--- config.mk ---
export PLATFORM = ihp-sg13g2
export DESIGN_NAME = db_ecc_arbiter
export DESIGN_NICKNAME = d
export VERILOG_FILES = /design/src/rtl/db_ecc_arbiter.sv
export SDC_FILE = /design/constraint.sdc
export NUM_CORES = 1
export LEC_CHECK = 0
export BUFFER_PORTS_ARGS = -buffer_cell sg13g2_buf_2
export CORE_UTILIZATION = 52
export DETAILED_ROUTE_END_ITERATION = 10
export HOLD_SLACK_MARGIN = 0.06
export PLACE_DENSITY = 0.9
export SYNTH_ARGS = -nofsm -noshare
export SYNTH_HDL_FRONTEND = slang
export SYNTH_SLANG_ARGS = --single-unit
--- constraint.sdc ---
create_clock -name clk -period 1.6 [get_ports clk]
set_input_delay 0.08 -clock clk [delete_from_list [all_inputs] [get_ports clk]]
set_output_delay 0.08 -clock clk [all_outputs]
set_load 0.02 [all_outputs]
--- src/rtl/db_ecc_arbiter.sv ---
// ---------------------------------------------------------------------------
// db_ecc_arbiter
//   Round-robin arbiter sharing one Hamming(7,4) correction / data-bucket
//   decoder between NREQ requesters. The chosen packet is latched, offered to
//   the decoder, and the arbiter then waits (bounded by TIMEOUT) for
//   completion. Saturating statistics count corrected and timed-out packets.
//
// Ports
//   clk        system clock, rising edge
//   _RESET     asynchronous active-low reset
//   req_valid  [NREQ]      requester i holds a packet
//   req_data   [NREQ*DW]   packet i in bits [i*DW +: DW]
//   req_ack    [NREQ]      one-cycle done pulse to the grantee (one-hot or 0)
//   dec_valid  packet offered to decoder (ISSUE state)
//   dec_data   [DW]        latched copy of the granted packet
//   dec_ready  decoder accepts dec_data
//   dec_done   decoder finished current packet (ignored outside WAIT)
//   dec_syn    [3]         syndrome with dec_done, nonzero = corrected
//   grant_id   index of current / last grantee
//   busy       FSM not in IDLE
//   corr_cnt   saturating corrected-packet count
//   tmo_cnt    saturating timeout count
//   stat_clr   synchronous clear of both counters (wins over increment)
// ---------------------------------------------------------------------------
module db_ecc_arbiter #(
    parameter int NREQ    = 4,
    parameter int DW      = 11,
    parameter int CNT_W   = 8,
    parameter int TIMEOUT = 15
) (
    input  logic                    clk,
    input  logic                    _RESET,
    input  logic [NREQ-1:0]         req_valid,
    input  logic [NREQ*DW-1:0]      req_data,
    output logic [NREQ-1:0]         req_ack,
    output logic                    dec_valid,
    output logic [DW-1:0]           dec_data,
    input  logic                    dec_ready,
    input  logic                    dec_done,
    input  logic [2:0]              dec_syn,
    output logic [$clog2(NREQ)-1:0] grant_id,
    output logic                    busy,
    output logic [CNT_W-1:0]        corr_cnt,
    output logic [CNT_W-1:0]        tmo_cnt,
    input  logic                    stat_clr
);

    localparam int IW = $clog2(NREQ);
    localparam int TW = $clog2(TIMEOUT + 1);

    typedef enum logic [1:0] {S_IDLE, S_ISSUE, S_WAIT} state_t;

    state_t          state, state_nxt;
    logic [IW-1:0]   rr;
    logic [IW-1:0]   pick;
    logic [IW:0]     cand;
    logic            any_req;
    logic [TW-1:0]   wcnt;
    logic            grant_go, accept, finish, timeout;

    // Cyclic search starting at rr; the extra bit in cand lets rr+i wrap
    // without overflow before folding back into 0..NREQ-1.
    always_comb begin
        any_req = 1'b0;
        pick    = '0;
        cand    = '0;
        for (int i = 0; i < NREQ; i++) begin
            cand = {1'b0, rr} + (IW+1)'(i);
            if (cand >= (IW+1)'(NREQ))
                cand = cand - (IW+1)'(NREQ);
            if (!any_req && req_valid[cand[IW-1:0]]) begin
                any_req = 1'b1;
                pick    = cand[IW-1:0];
            end
        end
    end

    always_ff @(posedge clk or negedge _RESET) begin
        if (!_RESET) state <= S_IDLE;
        else         state <= state_nxt;
    end

    always_comb begin
        state_nxt = state;
        grant_go  = 1'b0;
        accept    = 1'b0;
        finish    = 1'b0;
        timeout   = 1'b0;
        case (state)
            S_IDLE: begin
                if (any_req) begin
                    grant_go  = 1'b1;
                    state_nxt = S_ISSUE;
                end
            end
            S_ISSUE: begin
                if (dec_ready) begin
                    accept    = 1'b1;
                    state_nxt = S_WAIT;
                end
            end
            S_WAIT: begin
                // dec_done on the last allowed cycle still counts as done
                if (dec_done) begin
                    finish    = 1'b1;
                    state_nxt = S_IDLE;
                end else if (wcnt == TW'(TIMEOUT - 1)) begin
                    finish    = 1'b1;
                    timeout   = 1'b1;
                    state_nxt = S_IDLE;
                end
            end
            default: state_nxt = S_IDLE;
        endcase
    end

    always_comb begin
        req_ack = '0;
        if (finish) req_ack[grant_id] = 1'b1;
        dec_valid = (state == S_ISSUE);
        busy      = (state != S_IDLE);
    end

    always_ff @(posedge clk or negedge _RESET) begin
        if (!_RESET) begin
            dec_data <= '0;
            grant_id <= '0;
            rr       <= '0;
            wcnt     <= '0;
        end else begin
            if (grant_go) begin
                dec_data <= req_data[pick*DW +: DW];
                grant_id <= pick;
            end
            if (accept)
                wcnt <= '0;
            else if (state == S_WAIT)
                wcnt <= wcnt + TW'(1);
            // Grantee drops to lowest priority for the next search
            if (finish)
                rr <= (grant_id == IW'(NREQ - 1)) ? '0 : grant_id + IW'(1);
        end
    end

    always_ff @(posedge clk or negedge _RESET) begin
        if (!_RESET) begin
            corr_cnt <= '0;
            tmo_cnt  <= '0;
        end else if (stat_clr) begin
            corr_cnt <= '0;
            tmo_cnt  <= '0;
        end else begin
            if (finish && !timeout && (dec_syn != 3'd0) && (corr_cnt != '1))
                corr_cnt <= corr_cnt + CNT_W'(1);
            if (timeout && (tmo_cnt != '1))
                tmo_cnt <= tmo_cnt + CNT_W'(1);
        end
    end

endmodule

--- ihp-sg13g2_excerpts/config.mk ---
# From ihp-sg13g2/config.mk (excerpt)
# A value set with ?= is a default, which the design's own settings replace.
export DONT_USE_CELLS += \
sg13g2_lgcp_1 \
sg13g2_sighold \
sg13g2_slgcp_1 \
sg13g2_dfrbp_2
export CORE_MARGIN ?= 17.5
export PLACE_DENSITY ?= 0.65
export MIN_ROUTING_LAYER    ?= Metal2
export MAX_ROUTING_LAYER    ?= Metal5
--- ihp-sg13g2_excerpts/tech.lef ---
# From ihp-sg13g2/lef/sg13g2_tech.lef (excerpt)
LAYER Metal2
  TYPE ROUTING ;
  DIRECTION VERTICAL ;
  PITCH 0.48 ;
  WIDTH 0.20 ;
END Metal2
LAYER Metal3
  TYPE ROUTING ;
  DIRECTION HORIZONTAL ;
  PITCH 0.42 ;
  WIDTH 0.20 ;
END Metal3
LAYER Metal4
  TYPE ROUTING ;
  DIRECTION VERTICAL ;
  PITCH 0.48 ;
  WIDTH 0.20 ;
END Metal4
LAYER Metal5
  TYPE ROUTING ;
  DIRECTION HORIZONTAL ;
  PITCH 0.42 ;
  WIDTH 0.20 ;
END Metal5
# From ihp-sg13g2/lef/sg13g2_stdcell.lef (excerpt)
SITE CoreSite
  CLASS CORE ;
  SIZE 0.48 BY 3.78 ;
END CoreSite
--- ihp-sg13g2_excerpts/setRC.tcl ---
# From ihp-sg13g2/setRC.tcl (excerpt)
# kohm/um and pF/um, for estimates until the routed wires are extracted.
set_layer_rc -layer Metal2 -resistance 2.53519E-03 -capacitance 1.69121E-04
set_layer_rc -layer Metal3 -resistance 1.54329E-03 -capacitance 1.82832E-04
set_layer_rc -layer Metal4 -resistance 6.31424E-04 -capacitance 1.66454E-04
set_layer_rc -layer Metal5 -resistance 6.84051E-04 -capacitance 8.57431E-05
set_wire_rc -signal -resistance 2.07259E-03 -capacitance 1.73072E-04
set_wire_rc -clock -resistance 2.48603E-03 -capacitance 1.44812E-04
--- ihp-sg13g2_excerpts/cells.lib ---
/* Excerpt of the cell library that the flow read, with its values unchanged. It holds, for a
   selection of cell families, the type with the most total area after synthesis (run 1). It also
   covers part of the worst setup path after layout (run 1). Delay tables are given for some arcs of
   that path. Other cells, attributes and tables are omitted. */
/* ihp-sg13g2/lib/sg13g2_stdcell_typ_1p20V_25C.lib */
library (sg13g2_stdcell_typ_1p20V_25C) {
  delay_model : table_lookup;
  capacitive_load_unit (1,pf);
  leakage_power_unit : "1pW";
  time_unit : "1ns";
  voltage_unit : "1V";
  nom_temperature : 25;
  nom_voltage : 1.2;
  operating_conditions (sg13g2_stdcell_typ_1p20V_25C) {
    process : 1;
    temperature : 25;
    voltage : 1.2;
  }
  lu_table_template (TIMING_DELAY_7x7ds1) {
    variable_1 : input_net_transition;
    variable_2 : total_output_net_capacitance;
  }
  cell (sg13g2_a221oi_1) {
    area : 14.5152;
    cell_leakage_power : 157.856;
    pin (Y) {
      direction : "output";
      function : "!((A1*A2)+(B1*B2)+C1)";
    }
    pin (A1) {
      direction : "input";
      capacitance : 0.00296655;
    }
    pin (A2) {
      direction : "input";
      capacitance : 0.00300247;
    }
    pin (B1) {
      direction : "input";
      capacitance : 0.00292453;
    }
    pin (B2) {
      direction : "input";
      capacitance : 0.00302059;
    }
    pin (C1) {
      direction : "input";
      capacitance : 0.0028559;
    }
  }
  cell (sg13g2_dfrbpq_1) {
    area : 48.9888;
    cell_leakage_power : 510.516;
    pin (Q) {
      direction : "output";
      function : "IQ";
      timing () {
        related_pin : "CLK";
        timing_sense : non_unate;
        timing_type : rising_edge;
        cell_rise (TIMING_DELAY_7x7ds1) {
          index_1 ("0.0186, 0.0966, 0.174, 0.3294, 0.6408, 1.263, 2.5074");
          index_2 ("0.001, 0.0234, 0.039, 0.0648, 0.108, 0.18, 0.3");
          values ( \
            "0.156312, 0.221556, 0.264872, 0.336742, 0.456284, 0.655461, 0.98727", \
            "0.193883, 0.259702, 0.303134, 0.374646, 0.494267, 0.693571, 1.02603", \
            "0.219552, 0.28525, 0.328671, 0.400172, 0.519756, 0.718981, 1.05283", \
            "0.258003, 0.323679, 0.367198, 0.438686, 0.558207, 0.75734, 1.0894", \
            "0.313349, 0.378983, 0.422406, 0.494019, 0.613563, 0.812697, 1.14462", \
            "0.389671, 0.455303, 0.498808, 0.570266, 0.689911, 0.889149, 1.22102", \
            "0.492522, 0.55849, 0.601935, 0.673454, 0.793027, 0.992345, 1.32417" \
          );
        }
      }
    }
    pin (CLK) {
      direction : "input";
      capacitance : 0.00276968;
    }
    pin (D) {
      direction : "input";
      capacitance : 0.00141962;
    }
    pin (RESET_B) {
      direction : "input";
      capacitance : 0.00508666;
    }
    ff (IQ,IQN) {
      clear : "RESET_B'";
      clocked_on : "CLK";
      next_state : "D";
    }
  }
  cell (sg13g2_nand2_1) {
    area : 7.2576;
    pin (Y) {
      direction : "output";
      function : "!(A*B)";
      timing () {
        related_pin : "B";
        timing_sense : negative_unate;
        timing_type : combinational;
        cell_fall (TIMING_DELAY_7x7ds1) {
          index_1 ("0.0186, 0.0966, 0.174, 0.3294, 0.6408, 1.263, 2.5074");
          index_2 ("0.001, 0.0234, 0.039, 0.0648, 0.108, 0.18, 0.3");
          values ( \
            "0.0350609, 0.128175, 0.191859, 0.297118, 0.473446, 0.766725, 1.25585", \
            "0.0596944, 0.16506, 0.229528, 0.335047, 0.5114, 0.805367, 1.2942", \
            "0.0739712, 0.196359, 0.264002, 0.370969, 0.547623, 0.84148, 1.33094", \
            "0.0923331, 0.247586, 0.323694, 0.43819, 0.618674, 0.913244, 1.40263", \
            "0.116725, 0.327295, 0.421046, 0.55329, 0.750662, 1.05624, 1.54838", \
            "0.151386, 0.445147, 0.56843, 0.735453, 0.970356, 1.31214, 1.83084", \
            "0.202186, 0.606791, 0.781096, 1.00635, 1.30755, 1.72415, 2.31785" \
          );
        }
      }
    }
    pin (A) {
      direction : "input";
      capacitance : 0.00288593;
    }
    pin (B) {
      direction : "input";
      capacitance : 0.00297812;
    }
  }
  cell (sg13g2_nand4_1) {
    area : 10.8864;
    cell_leakage_power : 91.5718;
    pin (Y) {
      direction : "output";
      function : "!(A*B*C*D)";
    }
    pin (A) {
      direction : "input";
      capacitance : 0.00287103;
    }
    pin (B) {
      direction : "input";
      capacitance : 0.00301034;
    }
    pin (C) {
      direction : "input";
      capacitance : 0.00302907;
    }
    pin (D) {
      direction : "input";
      capacitance : 0.00299934;
    }
  }
  cell (sg13g2_nor2_1) {
    area : 7.2576;
    cell_leakage_power : 82.9235;
    pin (Y) {
      direction : "output";
      function : "!(A+B)";
    }
    pin (A) {
      direction : "input";
      capacitance : 0.00304068;
    }
    pin (B) {
      direction : "input";
      capacitance : 0.00291906;
    }
  }
}
# ---- Cells and area after synthesis (run 1), for the excerpt's cell types
# cell_type count area_um2
set synth_cells_by_type {}
lappend synth_cells_by_type {dfrbpq_1 37 1812.6}
lappend synth_cells_by_type {nand4_1 50 544.3}
lappend synth_cells_by_type {nand2_1 33 239.5}
lappend synth_cells_by_type {nor2_1 32 232.2}
lappend synth_cells_by_type {a221oi_1 13 188.7}
lappend synth_cells_by_type {{types not in the excerpt (27)} 135 1369.8}
lappend synth_cells_by_type {total 300 4387.1}

# ---- Slew, load and delay along the final worst setup path (run 1)
# With extracted wires. A load is pins plus wire; the timer also models wire resistance, so a delay can differ from the table's value at that load.
dict set report layout_launch {
  kind {reg2reg}
  launch_clock_arrival_ns 0.2196
}
# cell_type pins edges wire_delay_in_ns in_slew_ns load_cap_pF cell_delay_ns
set layout_path_arcs {}
lappend layout_path_arcs {dfrbpq_1 CLK->Q rise->rise 0.0000 0.0422 0.0380 0.2733}
lappend layout_path_arcs {nand2_1 B->Y rise->fall 0.0004 0.1590 0.0120 0.1295}
lappend layout_path_arcs {a221oi_1 B1->Y fall->rise 0.0001 0.0925 0.0164 0.2607}
lappend layout_path_arcs {nand2b_1 A_N->Y rise->rise 0.0002 0.2615 0.0275 0.2024}
lappend layout_path_arcs {buf_1 A->X rise->rise 0.0002 0.1300 0.0360 0.1935}
lappend layout_path_arcs {nand4_1 C->Y rise->fall 0.0007 0.1526 0.0077 0.1744}
lappend layout_path_arcs {nand4_1 D->Y fall->rise 0.0001 0.1276 0.0035 0.0850}
dict set report layout_path_end {
  t_arrival_ns 1.5401
  required_ns 1.6955
  setup_slack_ns 0.1554
}

==> results of run 1 <==
==> registers in the layout, summed over array words and instances (netlist names) <==
| signal | cells |
|---|---|
| corr_cnt | 8 |
| dec_data | 11 |
| grant_id | 2 |
| rr | 2 |
| state | 2 |
| tmo_cnt | 8 |
| wcnt | 4 |
==> cells by family after synthesis <==
family                 after synthesis  share of synthesized area, %
flip-flops                          37                          41.3
XOR/XNOR                            14                          4.63
AO/OA/AOI/OAI                       44                          11.8
buffers and inverters               29                          4.80
multiplexers                         1                         0.414
AND/OR/NAND/NOR                    175                          37.1
==> critical path: cells and delay by family, from the launching register on <==
kind | cells | cell delay [ns]
buf+inv | 1 | 0.19
flops | 1 | 0.27
simple gates | 4 | 0.58
compound gates | 1 | 0.26
==> power by group <==
part	switching [W]	internal (W)
logic	0.000722	0.000451
clock network	0.000211	0.000212
registers	0.000134	0.00157
total	0.00107	0.00224
==> repair_timing <==
item,CTS,global route
setup endpoints to repair,0,0
endpoints found under the hold margin,6,0
hold buffers,2,0
==> Yosys cell counts <==
master,number
a22oi_1,2
a21o_1,12
nand2b_2,2
xnor2_1,3
dfrbpq_1,37
nor4_1,2
inv_1,10
xor2_1,11
nand3_1,10
or2_1,3
and2_1,3
mux2_1,1
or2_2,1
or3_1,1
and4_1,3
nand2b_1,6
nand2_1,33
buf_8,1
nor2_1,32
and3_1,1
o21ai_1,9
nand4_1,50
nor2b_1,17
a21oi_1,8
buf_1,17
nor4_2,1
nand2_2,1
a221oi_1,13
nand3b_1,2
nor3_1,6
buf_2,1
and3_2,1
==> final timing paths <==
check | end | slack, ns | cells past startpoint
worst max-delay path | dec_data[4] | 0.16 | 6
worst min register to register | corr_cnt[7] | 0.32 | 2
worst min-delay path | dec_data[9] | 0.08 | 3
max in group asynchronous | corr_cnt[6] | 0.66 | 4
worst max register to register | dec_data[4] | 0.16 | 6
min in group asynchronous | tmo_cnt[4] | 0.42 | 2
==> layer usage <==
| layer | part of all wire, % | track usage, % |
|---|---|---|
| Metal2 | 52 | 24.8 |
| Metal3 | 41 | 14.4 |
| Metal4 | 7.0 | 1.21 |
| Metal5 | 0 | 0 |
==> stage by stage <==
step	total power, W	util, %
4_1_cts	0.00329	68.3
6_report	0.00330	68.3
3_5_place_dp	0.00286	66.1
2_1_floorplan	0.00247	-
5_1_grt	0.00348	68.3
3_3_place_gp	0.00281	66.1
==> cell type report <==
cell class                      instances  area, µm²  area share [%]
Timing Repair Buffer                  118       1040            19.2
Sequential cell                        37       1810            33.5
Inverter                               10       54.4            1.00
Clock buffer                            9        131            2.41
Multi-Input combinational cell        234       2360            43.6
Clock inverter                          3       16.3           0.301
==> results, run 1 <==
- The run finished with clean final reports.
- The share of synthesized area occupied by flip-flops and latches is 41.3%.
- The required arrival time at the worst endpoint is 1.70 ns.
- The number of DRC violations after detailed-routing iteration 0 is 262.
- The category of the worst setup path capture point is a flop.
- For this run, design rule violations remaining after detail routing come to 0.
- The critical path startpoint category is a flop.
- The share of Yosys cell area claimed by the top area cell type is 41.3%.
- After floorplanning, the core was sized to cover 0.00793 mm².
- Counting tap cells, the placed design contains a total of 397 instances.
- 0 antenna diodes ended up in the layout.
- The final non-filler cell area is 0.00542 mm².
- The synthesized netlist occupies a cell area of 0.00439 mm².
- After detailed routing, the average wire length per cell comes to 27.1 µm.
- The I/O pin count is 91.
- The startpoint of the most critical hold path is req_data[9].
- The library cells used most frequently in the layout, excluding fill and tap cells, are buf_2 (91), nand4_1 (50), dfrbpq_1 (37).
- In this run the vertical extent of the chip is 127 µm.
- In this run the tool buffered the top-level ports with 90 buffer cells.
- The post-route netlist has 25.8% of its cells at a drive strength greater than 1.
- Excluding fillers, the count of instances in the completed layout stands at 411.
- The data arrival time of the critical path is 1.54 ns.
- The worst pin sits at a relative slew slack of 87.0%.
- Relative to the synthesized area, the layout overhead comes to 23.5%.
- Dividing total power by cell area gives a power density of 610 mW/mm².
- Setup repair after global routing left no endpoint under its margin.
- The delay of the slowest cell on the worst path is 0.27 ns.
- The via count of the first global-routing pass is 2697.
- The total negative slack is 0 ns.
- The clock passes through at most 2 buffers.
- The number of nets in the synthesized netlist is 356.
- CTS built an H-tree with a depth of 3.
- The placer congestion estimate is 0.591.
- TritonCTS built the clock tree.
- Counting every sink on the clock net gives 37.
- The detailed-placement wirelength estimate is 8.92 mm.
- The number of buffers inserted by post-CTS setup repair is 0.
- After synthesis, the cell types taking the most area are dfrbpq_1 (41%), nand4_1 (12%), nand2_1 (5.5%).
- The total wire length after detailed routing is 11.2 mm.
- The routed design uses 4.59 mm of Metal3 wire.
- The count of warnings emitted by yosys is 1.
- The final clock period utilization by the worst path is 90.3%.
- The first detailed-routing pass ran for 5 iterations.
- The final-report max-slew violation count was 0.
- The library cell contributing the largest single delay on the critical path is dfrbpq_1.
- The mean cell area of the mapped netlist is 14.6 µm².
- Across all layers, the routed design uses 2714 vias.
- The number of buffers inserted during clock tree synthesis is 9.
- Dividing the detail-routed via count by the number of cells gives 6.60.
- Along the worst path, the maximum fanout reaches 8.
- The clock-pin slew of the registers on the worst-case setup and hold paths is 0.04 ns.
- Prior to clock tree synthesis, the placed netlist has a worst setup slack of 0.215 ns.
- The initial antenna violation count came to 0.
- CTS placed an instance of buf_4 at the clock tree root.
- In this run the cell area measured after placement is 0.00524 mm².
- In this run the critical register-to-register path is launched from rr[1].
- At the pin with the least slew margin, the transition time is 0.325 ns.
- For this design the static power due to leakage is 186 nW.
- The placement row count is 23.
- The source-to-sink clock delay at the later pin of the worst-skew pair is 0.22 ns.
- The synthesized instance count is 300.
- The flop and latch count out of synthesis is 37.
- In the final design database the tool counted 466 nets.
- The most common cell type on the critical path is nand4_1.
- Counting distinct cell types in the post-synthesis netlist gives 32.
- The worst hold path belongs to the class in -> reg.
- After layout, the minimum clock period comes to 1.44 ns.
- The Metal4 wire length is 778 µm.
- Traced cell by cell, the critical path runs through nand2_1 -> a221oi_1 -> nand2b_1 -> buf_1 -> nand4_1 -> nand4_1.
- Global routing used 9.74% of the available tracks.
- The starting density of the core is 55.3%.
- The number of max-cap violations is 0.
- The synthesized design spends more area on one cell type than any other, namely dfrbpq_1.
- The total congestion overflow after global routing is 0.
- The minimum hold slack is 0.0773 ns.
- The most common library cell in the layout ignoring fill and taps is buf_2.
- The number of max-fanout violations in the final report is 0.
- Clock skew on the completed layout was measured at 0.00471 ns.
- The critical path launch point is rr[1].
- The die covers 0.0161 mm².
- The global-route wire length before repair is 17.6 mm.
- The critical path in this run is classified as reg -> reg.
- The width of the die is 127 µm.
- The maximum vdd ir drop is 7.79 mV.
- The number of endpoints with negative hold slack in the final report is 0.
- Entering global routing, the biggest net connects 9 pins.
- In this run the remaining antenna-violating nets after routing total 0.
- The post-cts repair resize count is 0.
- In the final routing, the length of wire on Metal2 measures 5.79 mm.
- During tapcell insertion the tool placed 0 well taps.
- The worst setup margin is 0.155 ns.
- The fmax is 692 MHz.
- The final setup violation count is 0.
- Fill cells in the final layout number 396.
(Power assumes the default switching activity.)
==> run 2: changes to the inputs <==
--- a/config.mk
+++ b/config.mk
@@ -6,10 +6,10 @@
 export NUM_CORES = 1
 export LEC_CHECK = 0
 export BUFFER_PORTS_ARGS = -buffer_cell sg13g2_buf_2
-export CORE_UTILIZATION = 52
+export CORE_UTILIZATION = 56
 export DETAILED_ROUTE_END_ITERATION = 10
 export HOLD_SLACK_MARGIN = 0.06
-export PLACE_DENSITY = 0.9
+export PLACE_DENSITY = 0.95
 export SYNTH_ARGS = -nofsm -noshare
 export SYNTH_HDL_FRONTEND = slang
 export SYNTH_SLANG_ARGS = --single-unit
==> constraint.sdc (replaced) <==
create_clock -name clk -period 1.85 [get_ports clk]
set_input_delay 0.0925 -clock clk [delete_from_list [all_inputs] [get_ports clk]]
set_output_delay 0.0925 -clock clk [all_outputs]
set_load 0.02 [all_outputs]
==> run 2 against run 1 <==
Compared with the run above:
- final area is 0.17% lower
- wire length is 3.3% lower
- sequential power is 13% lower
- die area is 5.2% lower
- utilization is 2.5 points higher
- first-iteration DRC count is 12% lower
- maximum frequency is 0.36% lower
- final cell count is 0.24% lower
- clock power is 13% lower
- hold slack better by 0.030 ns
- critical path type unchanged
- critical endpoint is now dec_data[5]
==> results, run 2 (same netlist as run 1, synthesis figures left out) <==
- The number of flip-flops in the largest register is 11 (unchanged).
- The via count of the first global-routing pass is 2574 (was 2697).
- The worst flop-to-flop path startpoint is rr[1] (unchanged).
- The global-route wire length before repair came to 16.7 mm (was 17.6 mm).
- The count of port buffers added during placement is 90 (unchanged).
- The final clock period utilization by the worst path came to 78.4% (was 90.3%).
- The die height is 124 µm (was 127 µm).
- The H-tree depth is 3 (unchanged).
- The maximum vdd ir drop is 4.25 mV (was 7.79 mV).
- The antenna diode count is 0 (unchanged).
- The total number of vias is 2699 (was 2714).
- The startpoint of the most critical hold path is req_data[5] (was req_data[9]).
- The post-cts repair resize count is 0 (unchanged).
- The number of buffers inserted during clock tree synthesis is 9 (unchanged).
- The per-cell routed wire length is 26.3 µm (was 27.1 µm).
- The largest buffer count on any clock path was 2 (unchanged).
- The total routing usage reported by global routing is 9.55% (was 9.74%).
- The initial antenna violation count was 0 (unchanged).
- The number of DRC violations after detailed-routing iteration 0 came to 231 (was 262).
- The category of the most critical setup path is reg -> reg (unchanged).
- The register containing the most flip-flops in the final layout is dec_data (unchanged).
- The signed area change from the synthesized netlist to the final layout was 23.3% (was 23.5%).
- The measured slew at the worst slew-check pin is 0.324 ns (was 0.325 ns).
- The data arrival time of the critical path is 1.55 ns (was 1.54 ns).
- The post-route antenna net violation count came to 0 (unchanged).
- Most used cells in the layout excluding fill and tap cells: buf_2 (90), nand4_1 (50), dfrbpq_1 (37) (was buf_2 (91), nand4_1 (50), dfrbpq_1 (37)).
- The clock tree from TritonCTS is done (unchanged).
- The critical path startpoint category was a flop (unchanged).
- The tap cell instance count is 0 (unchanged).
- The total wire length after detailed routing is 10.8 mm (was 11.2 mm).
- The final layout net count is 465 (was 466).
- Outcome: complete, no violations (unchanged).
- The final setup violation count is 0 (unchanged).
- The count of hold-fix buffers inserted at cts is 2 (unchanged).
- The register-to-register setup slack is 0.40 ns (was 0.16 ns).
- The number of max-cap violations came to 0 (unchanged).
- The number of search-and-repair iterations in the first detailed-routing pass came to 4 (was 5).
- The areal power density over the cells came to 527 mW/mm² (was 610 mW/mm²).
- The required arrival time at the worst endpoint is 1.95 ns (was 1.70 ns).
- The width of the die is 124 µm (was 127 µm).
- The final-report max-slew violation count is 0 (unchanged).
- The area of the die is 0.0153 mm² (was 0.0161 mm²).
- The total negative slack is 0 ns (unchanged).
- The total congestion overflow after global routing is 0 (unchanged).
- The relative slew slack came to 87.1% (was 87.0%).
- Unrepaired setup endpoints after global routing: no (unchanged).
- The count of cells along the worst register-to-register path is 7 (was 6).
- The category of the worst setup path capture point was a flop (unchanged).
- The starting density of the core came to 57.4% (was 55.3%).
- The destination of the worst register-to-register timing path is dec_data[5] (was dec_data[4]).
- The final non-filler cell area is 0.00541 mm² (was 0.00542 mm²).
- The source-to-sink clock delay at the later pin of the worst-skew pair is 0.22 ns (about the same).
- The placeable core area is 0.00764 mm² (was 0.00793 mm²).
- The I/O pin count is 91 (unchanged).
- The minimum hold slack is 0.107 ns (was 0.0773 ns).
- The worst clock skew was 0.00443 ns (was 0.00471 ns).
- The clock-pin slew of the registers on the worst-case setup and hold paths was 0.04 ns (about the same).
- The detailed-placement wirelength estimate came to 8.56 mm (was 8.92 mm).
- The endpoint with the worst hold slack is dec_data[5] (was dec_data[9]).
- The cell area after placement is 0.00523 mm² (was 0.00524 mm²).
- The most common library cell in the layout ignoring fill and taps is buf_2 (unchanged).
- The number of clock sinks seen by CTS is 37 (unchanged).
- The number of instances on the worst hold path is 3 (unchanged).
- The clock period minus worst slack is 1.45 ns (was 1.44 ns).
- The fmax is 690 MHz (was 692 MHz).
- The maximum number of pins on one net before global-route repair came to 9 (unchanged).
- The number of endpoints with negative hold slack in the final report is 0 (unchanged).
- The library cell used as clock root buffer is buf_4 (unchanged).
- The leakage dissipation is 171 nW (was 186 nW).
- The DRC violation count after routing came to 0 (unchanged).
- Biggest registers after layout: dec_data: 11 flops, corr_cnt: 8 flops, tmo_cnt: 8 flops (unchanged).
- The routed via count divided by cell count is 6.58 (was 6.60).
- The highest fanout seen on the critical path is 8 (unchanged).
- The number of buffers inserted by post-CTS setup repair is 0 (unchanged).
- The share of cells above drive strength 1 was 25.6% (was 25.8%).
- The type of the most critical hold path was in -> reg (unchanged).
- The number of max-fanout violations in the final report was 0 (unchanged).
- The placement row count is 23 (unchanged).
- The placer congestion estimate was 0.580 (was 0.591).
[run 2: cell count changes in the layout (fill, tap and decap cells not counted)]
| cell | change |
|---|---|
| buf_2 | -1 |
[run 2: worst max path at each step]
stage,start,end,cells past startpoint
finish,rr[1],dec_data[5],7
global route,rr[1],dec_data[5],7
CTS,rr[1],dec_data[5],7
detailed placement,rr[1],dec_data[5],7
global placement,rr[1],dec_data[5],7
floorplan,state[1],tmo_cnt[6],6
[run 2: stage by stage]
stage               utilization (%)  power [W]  std cells  setup WS (ns)
finish                         70.8    0.00285        410          0.400
global route                   70.8    0.00301        410          0.260
floorplan                         -    0.00213        300          0.704
global placement               68.5    0.00243        396          0.530
CTS                            70.8    0.00284        410          0.433
detailed placement             68.5    0.00247        396          0.448
[run 2: power by group]
group	internal [W]	switching (W)
registers	0.00136	0.000117
logic	0.000390	0.000616
clock network	0.000183	0.000184
total	0.00193	0.000918
[run 2: layout make-up]
cell class	instances	area (µm²)
fill	357	2230
clock inverter	3	16.3
clock buffer	9	131
timing repair buffer	117	1030
multi-input combinational	234	2360
inverter	10	54.4
sequential	37	1810
[run 2: worst max-delay path: stages, from the launching register on]
cell      delay (ns)
dfrbpq_1        0.27
nand2_1         0.12
a221oi_1        0.26
nand2b_1        0.20
buf_1           0.18
buf_1           0.11
nand4_1         0.11
nand4_1         0.07
[run 2: metal layers]
metal / wire length, µm / global-route usage [%] / part of all wire, %
Metal2: 5530 / 25.0 / 51
Metal3: 4610 / 14.4 / 43
Metal4: 653 / 0.184 / 6.1
Metal5: 0 / 0 / 0
==> run 3: changes to the inputs <==
--- a/config.mk
+++ b/config.mk
@@ -6,10 +6,10 @@
 export NUM_CORES = 1
 export LEC_CHECK = 0
 export BUFFER_PORTS_ARGS = -buffer_cell sg13g2_buf_2
-export CORE_UTILIZATION = 56
+export CORE_UTILIZATION = 47
 export DETAILED_ROUTE_END_ITERATION = 10
 export HOLD_SLACK_MARGIN = 0.06
-export PLACE_DENSITY = 0.95
+export PLACE_DENSITY = 0.86
 export SYNTH_ARGS = -nofsm -noshare
 export SYNTH_HDL_FRONTEND = slang
 export SYNTH_SLANG_ARGS = --single-unit
==> constraint.sdc (replaced) <==
create_clock -name clk -period 1.21 [get_ports clk]
set_input_delay 0.0605 -clock clk [delete_from_list [all_inputs] [get_ports clk]]
set_output_delay 0.0605 -clock clk [all_outputs]
set_load 0.02 [all_outputs]
==> run 3 against run 2 <==
Compared with the run above:
- die area is 14% higher
- first-iteration DRC count increased by 32%
- clock-buffer cell count stayed put
- utilization shrank 6.9 points
- sequential share of layout area decreased by 2.1 points
- critical path depth is 1 lower
- maximum frequency is 23% higher
- hold slack got worse by 0.035 ns
- final cell count grew 6.3%
- combinational power is 79% higher
- highest routed layer unchanged
==> results, run 3 (same netlist as run 1, synthesis figures left out) <==
- The total number of vias is 2766 (was 2699).
- The highest layer used for signal routing is Metal4 (unchanged).
- The number of DRC violations after detailed-routing iteration 0 is 305 (was 231).
- The number of flip-flops in the largest register is 11 (unchanged).
- The critical path startpoint category is a flop (unchanged).
- The number of max-fanout violations in the final report is 0 (unchanged).
- The initial antenna violation count is 0 (unchanged).
- The number of max-cap violations was 0 (unchanged).
- The category of the most critical setup path is reg -> reg (unchanged).
- The leakage dissipation was 241 nW (was 171 nW).
- The final-report max-slew violation count was 0 (unchanged).
- The relative slew slack is 88.4% (was 87.1%).
- The area of combinational cells with multiple inputs came to 0.00240 mm² (was 0.00236 mm²).
- The number of placed cells counting well taps came to 408 (was 396).
- The minimum hold slack is 0.0718 ns (was 0.107 ns).
- The maximum number of pins on one net before global-route repair is 9 (unchanged).
- The required arrival time at the worst endpoint is 1.29 ns (was 1.95 ns).
- Biggest registers after layout: dec_data: 11 flops, corr_cnt: 8 flops, tmo_cnt: 8 flops (unchanged).
- The tap cell instance count is 0 (unchanged).
- The via count of the first global-routing pass is 2596 (was 2574).
- The final setup violation count was 0 (unchanged).
- The detailed-placement wirelength estimate is 8.74 mm (was 8.56 mm).
- The routed via count divided by cell count was 6.34 (was 6.58).
- The highest fanout seen on the critical path came to 8 (unchanged).
- The Metal4 wire length is 648 µm (was 653 µm).
- The post-route antenna net violation count is 0 (unchanged).
- The largest buffer count on any clock path was 2 (unchanged).
- Unrepaired setup endpoints after global routing: yes (was no).
- The total congestion overflow after global routing is 0 (unchanged).
- The antenna diode count is 0 (unchanged).
- The post-layout utilization of the core is 63.9% (was 70.8%).
- The register-to-register setup slack is 0.04 ns (was 0.40 ns).
- The Metal2 layer wirelength in the final routing is 6.00 mm (was 5.53 mm).
- The measured slew at the worst slew-check pin was 0.291 ns (was 0.324 ns).
- The DRC violation count after routing is 0 (unchanged).
- The placement row count is 25 (was 23).
- The global-route wire length before repair is 16.7 mm (about the same).
- The starting density of the core is 48.4% (was 57.4%).
- The total negative slack was 0 ns (unchanged).
- Most used cells in the layout excluding fill and tap cells: buf_2 (103), nand4_1 (50), dfrbpq_1 (32) (was buf_2 (90), nand4_1 (50), dfrbpq_1 (37)).
- The area occupied by registers was 0.00182 mm² (was 0.00181 mm²).
- The area of the die came to 0.0173 mm² (was 0.0153 mm²).
- The number of non-filler instances in the completed layout was 436 (was 410).
- The placeable core area is 0.00907 mm² (was 0.00764 mm²).
- The category of the worst setup path capture point is a flop (unchanged).
- The data arrival time of the critical path is 1.26 ns (was 1.55 ns).
- The Metal3 wire length is 4.26 mm (was 4.61 mm).
- The library cell used as clock root buffer is buf_4 (unchanged).
- The total wire length after detailed routing is 10.9 mm (was 10.8 mm).
- The placer congestion estimate is 0.543 (was 0.580).
- The total power is 0.00462 W (was 0.00285 W).
- The source-to-sink clock delay at the later pin of the worst-skew pair is 0.23 ns (was 0.22 ns).
- The per-cell routed wire length was 25.0 µm (was 26.3 µm).
- The clock tree from TritonCTS is done (unchanged).
- The clock period minus worst slack is 1.17 ns (was 1.45 ns).
- The clock-pin slew of the registers on the worst-case setup and hold paths is 0.04 ns (about the same).
- The most common library cell in the layout ignoring fill and taps is buf_2 (unchanged).
- The number of clock sinks seen by CTS came to 37 (unchanged).
- The number of endpoints with negative hold slack in the final report was 0 (unchanged).
- The number of buffers inserted during clock tree synthesis is 9 (unchanged).
- The I/O pin count is 91 (unchanged).
- The areal power density over the cells is 796 mW/mm² (was 527 mW/mm²).
- The worst clock skew is 0.00323 ns (was 0.00443 ns).
- The fmax is 851 MHz (was 690 MHz).
- The share of cells above drive strength 1 is 32.1% (was 25.6%).
- The final layout net count was 491 (was 465).
- The type of the most critical hold path is in -> reg (unchanged).
- The count of fill cells added during filler insertion is 466 (was 357).
- The register containing the most flip-flops in the final layout was dec_data (unchanged).
- The die height came to 132 µm (was 124 µm).
- The final clock period utilization by the worst path is 97.1% (was 78.4%).
- The width of the die is 132 µm (was 124 µm).
- The H-tree depth is 3 (unchanged).
- The signed area change from the synthesized netlist to the final layout is 32.2% (was 23.3%).
- The number of search-and-repair iterations in the first detailed-routing pass is 4 (unchanged).
- The count of port buffers added during placement is 90 (unchanged).
- The total routing usage reported by global routing is 8.61% (was 9.55%).
- Outcome: complete, no violations (unchanged).
- The maximum vdd ir drop is 6.60 mV (was 4.25 mV).
[run 3: worst paths after layout]
path / startpoint / to / cells after the start
setup / recovery: rr[1] / dec_data[6] / 6
hold / removal: req_data[14] / dec_data[3] / 3
setup reg to reg: rr[1] / dec_data[6] / 6
hold reg to reg: corr_cnt[7] / corr_cnt[7] / 2
max in group asynchronous: _RESET / dec_data[8] / 4
min in group asynchronous: _RESET / wcnt[1] / 2
[run 3: worst max-delay path, stage by stage, from the launching register on]
cell and delay, ns:
dfrbpq_2 0.22, mux2_1 0.19, nand2b_1 0.17, and3_2 0.16, buf_8 0.09, nand4_1 0.06
nand4_1 0.15
[run 3: where the power goes]
group          switching (W)  internal (W)
clock               0.000275      0.000279
combinational        0.00103      0.000782
sequential          0.000161       0.00209
total                0.00147       0.00315
[run 3: final cells by class]
cell class / count / share of cell area, %
multi-input combinational: 234 / 41.3
inverter: 10 / 0.970
timing repair buffer: 143 / 23.8
sequential: 37 / 31.4
clock buffer: 9 / 2.25
clock inverter: 3 / 0.282
[run 3: routing by layer]
layer	vias up	track usage, %
Metal3	116	11.7
Metal5	-	0
Metal2	1261	24.0
Metal4	0	0.410
Metal1	1389	-
[run 3: repair_timing]
item | in CTS | in global routing
cloned | 0 | 0
hold buffers | 4 | 3
endpoints found under the hold margin | 12 | 3
pin swaps | 3 | 21
setup buffers | 2 | 7
setup endpoints to repair | 8 | 22
gates resized for setup | 4 | 21
[run 3: stage by stage]
step	setup WS [ns]	instance area, µm²
3_5_place_dp	-0.0637	5370
3_3_place_gp	0.0250	5370
4_1_cts	0.00189	5620
6_report	0.0351	5800
2_1_floorplan	0.0639	4390
5_1_grt	-0.0657	5800
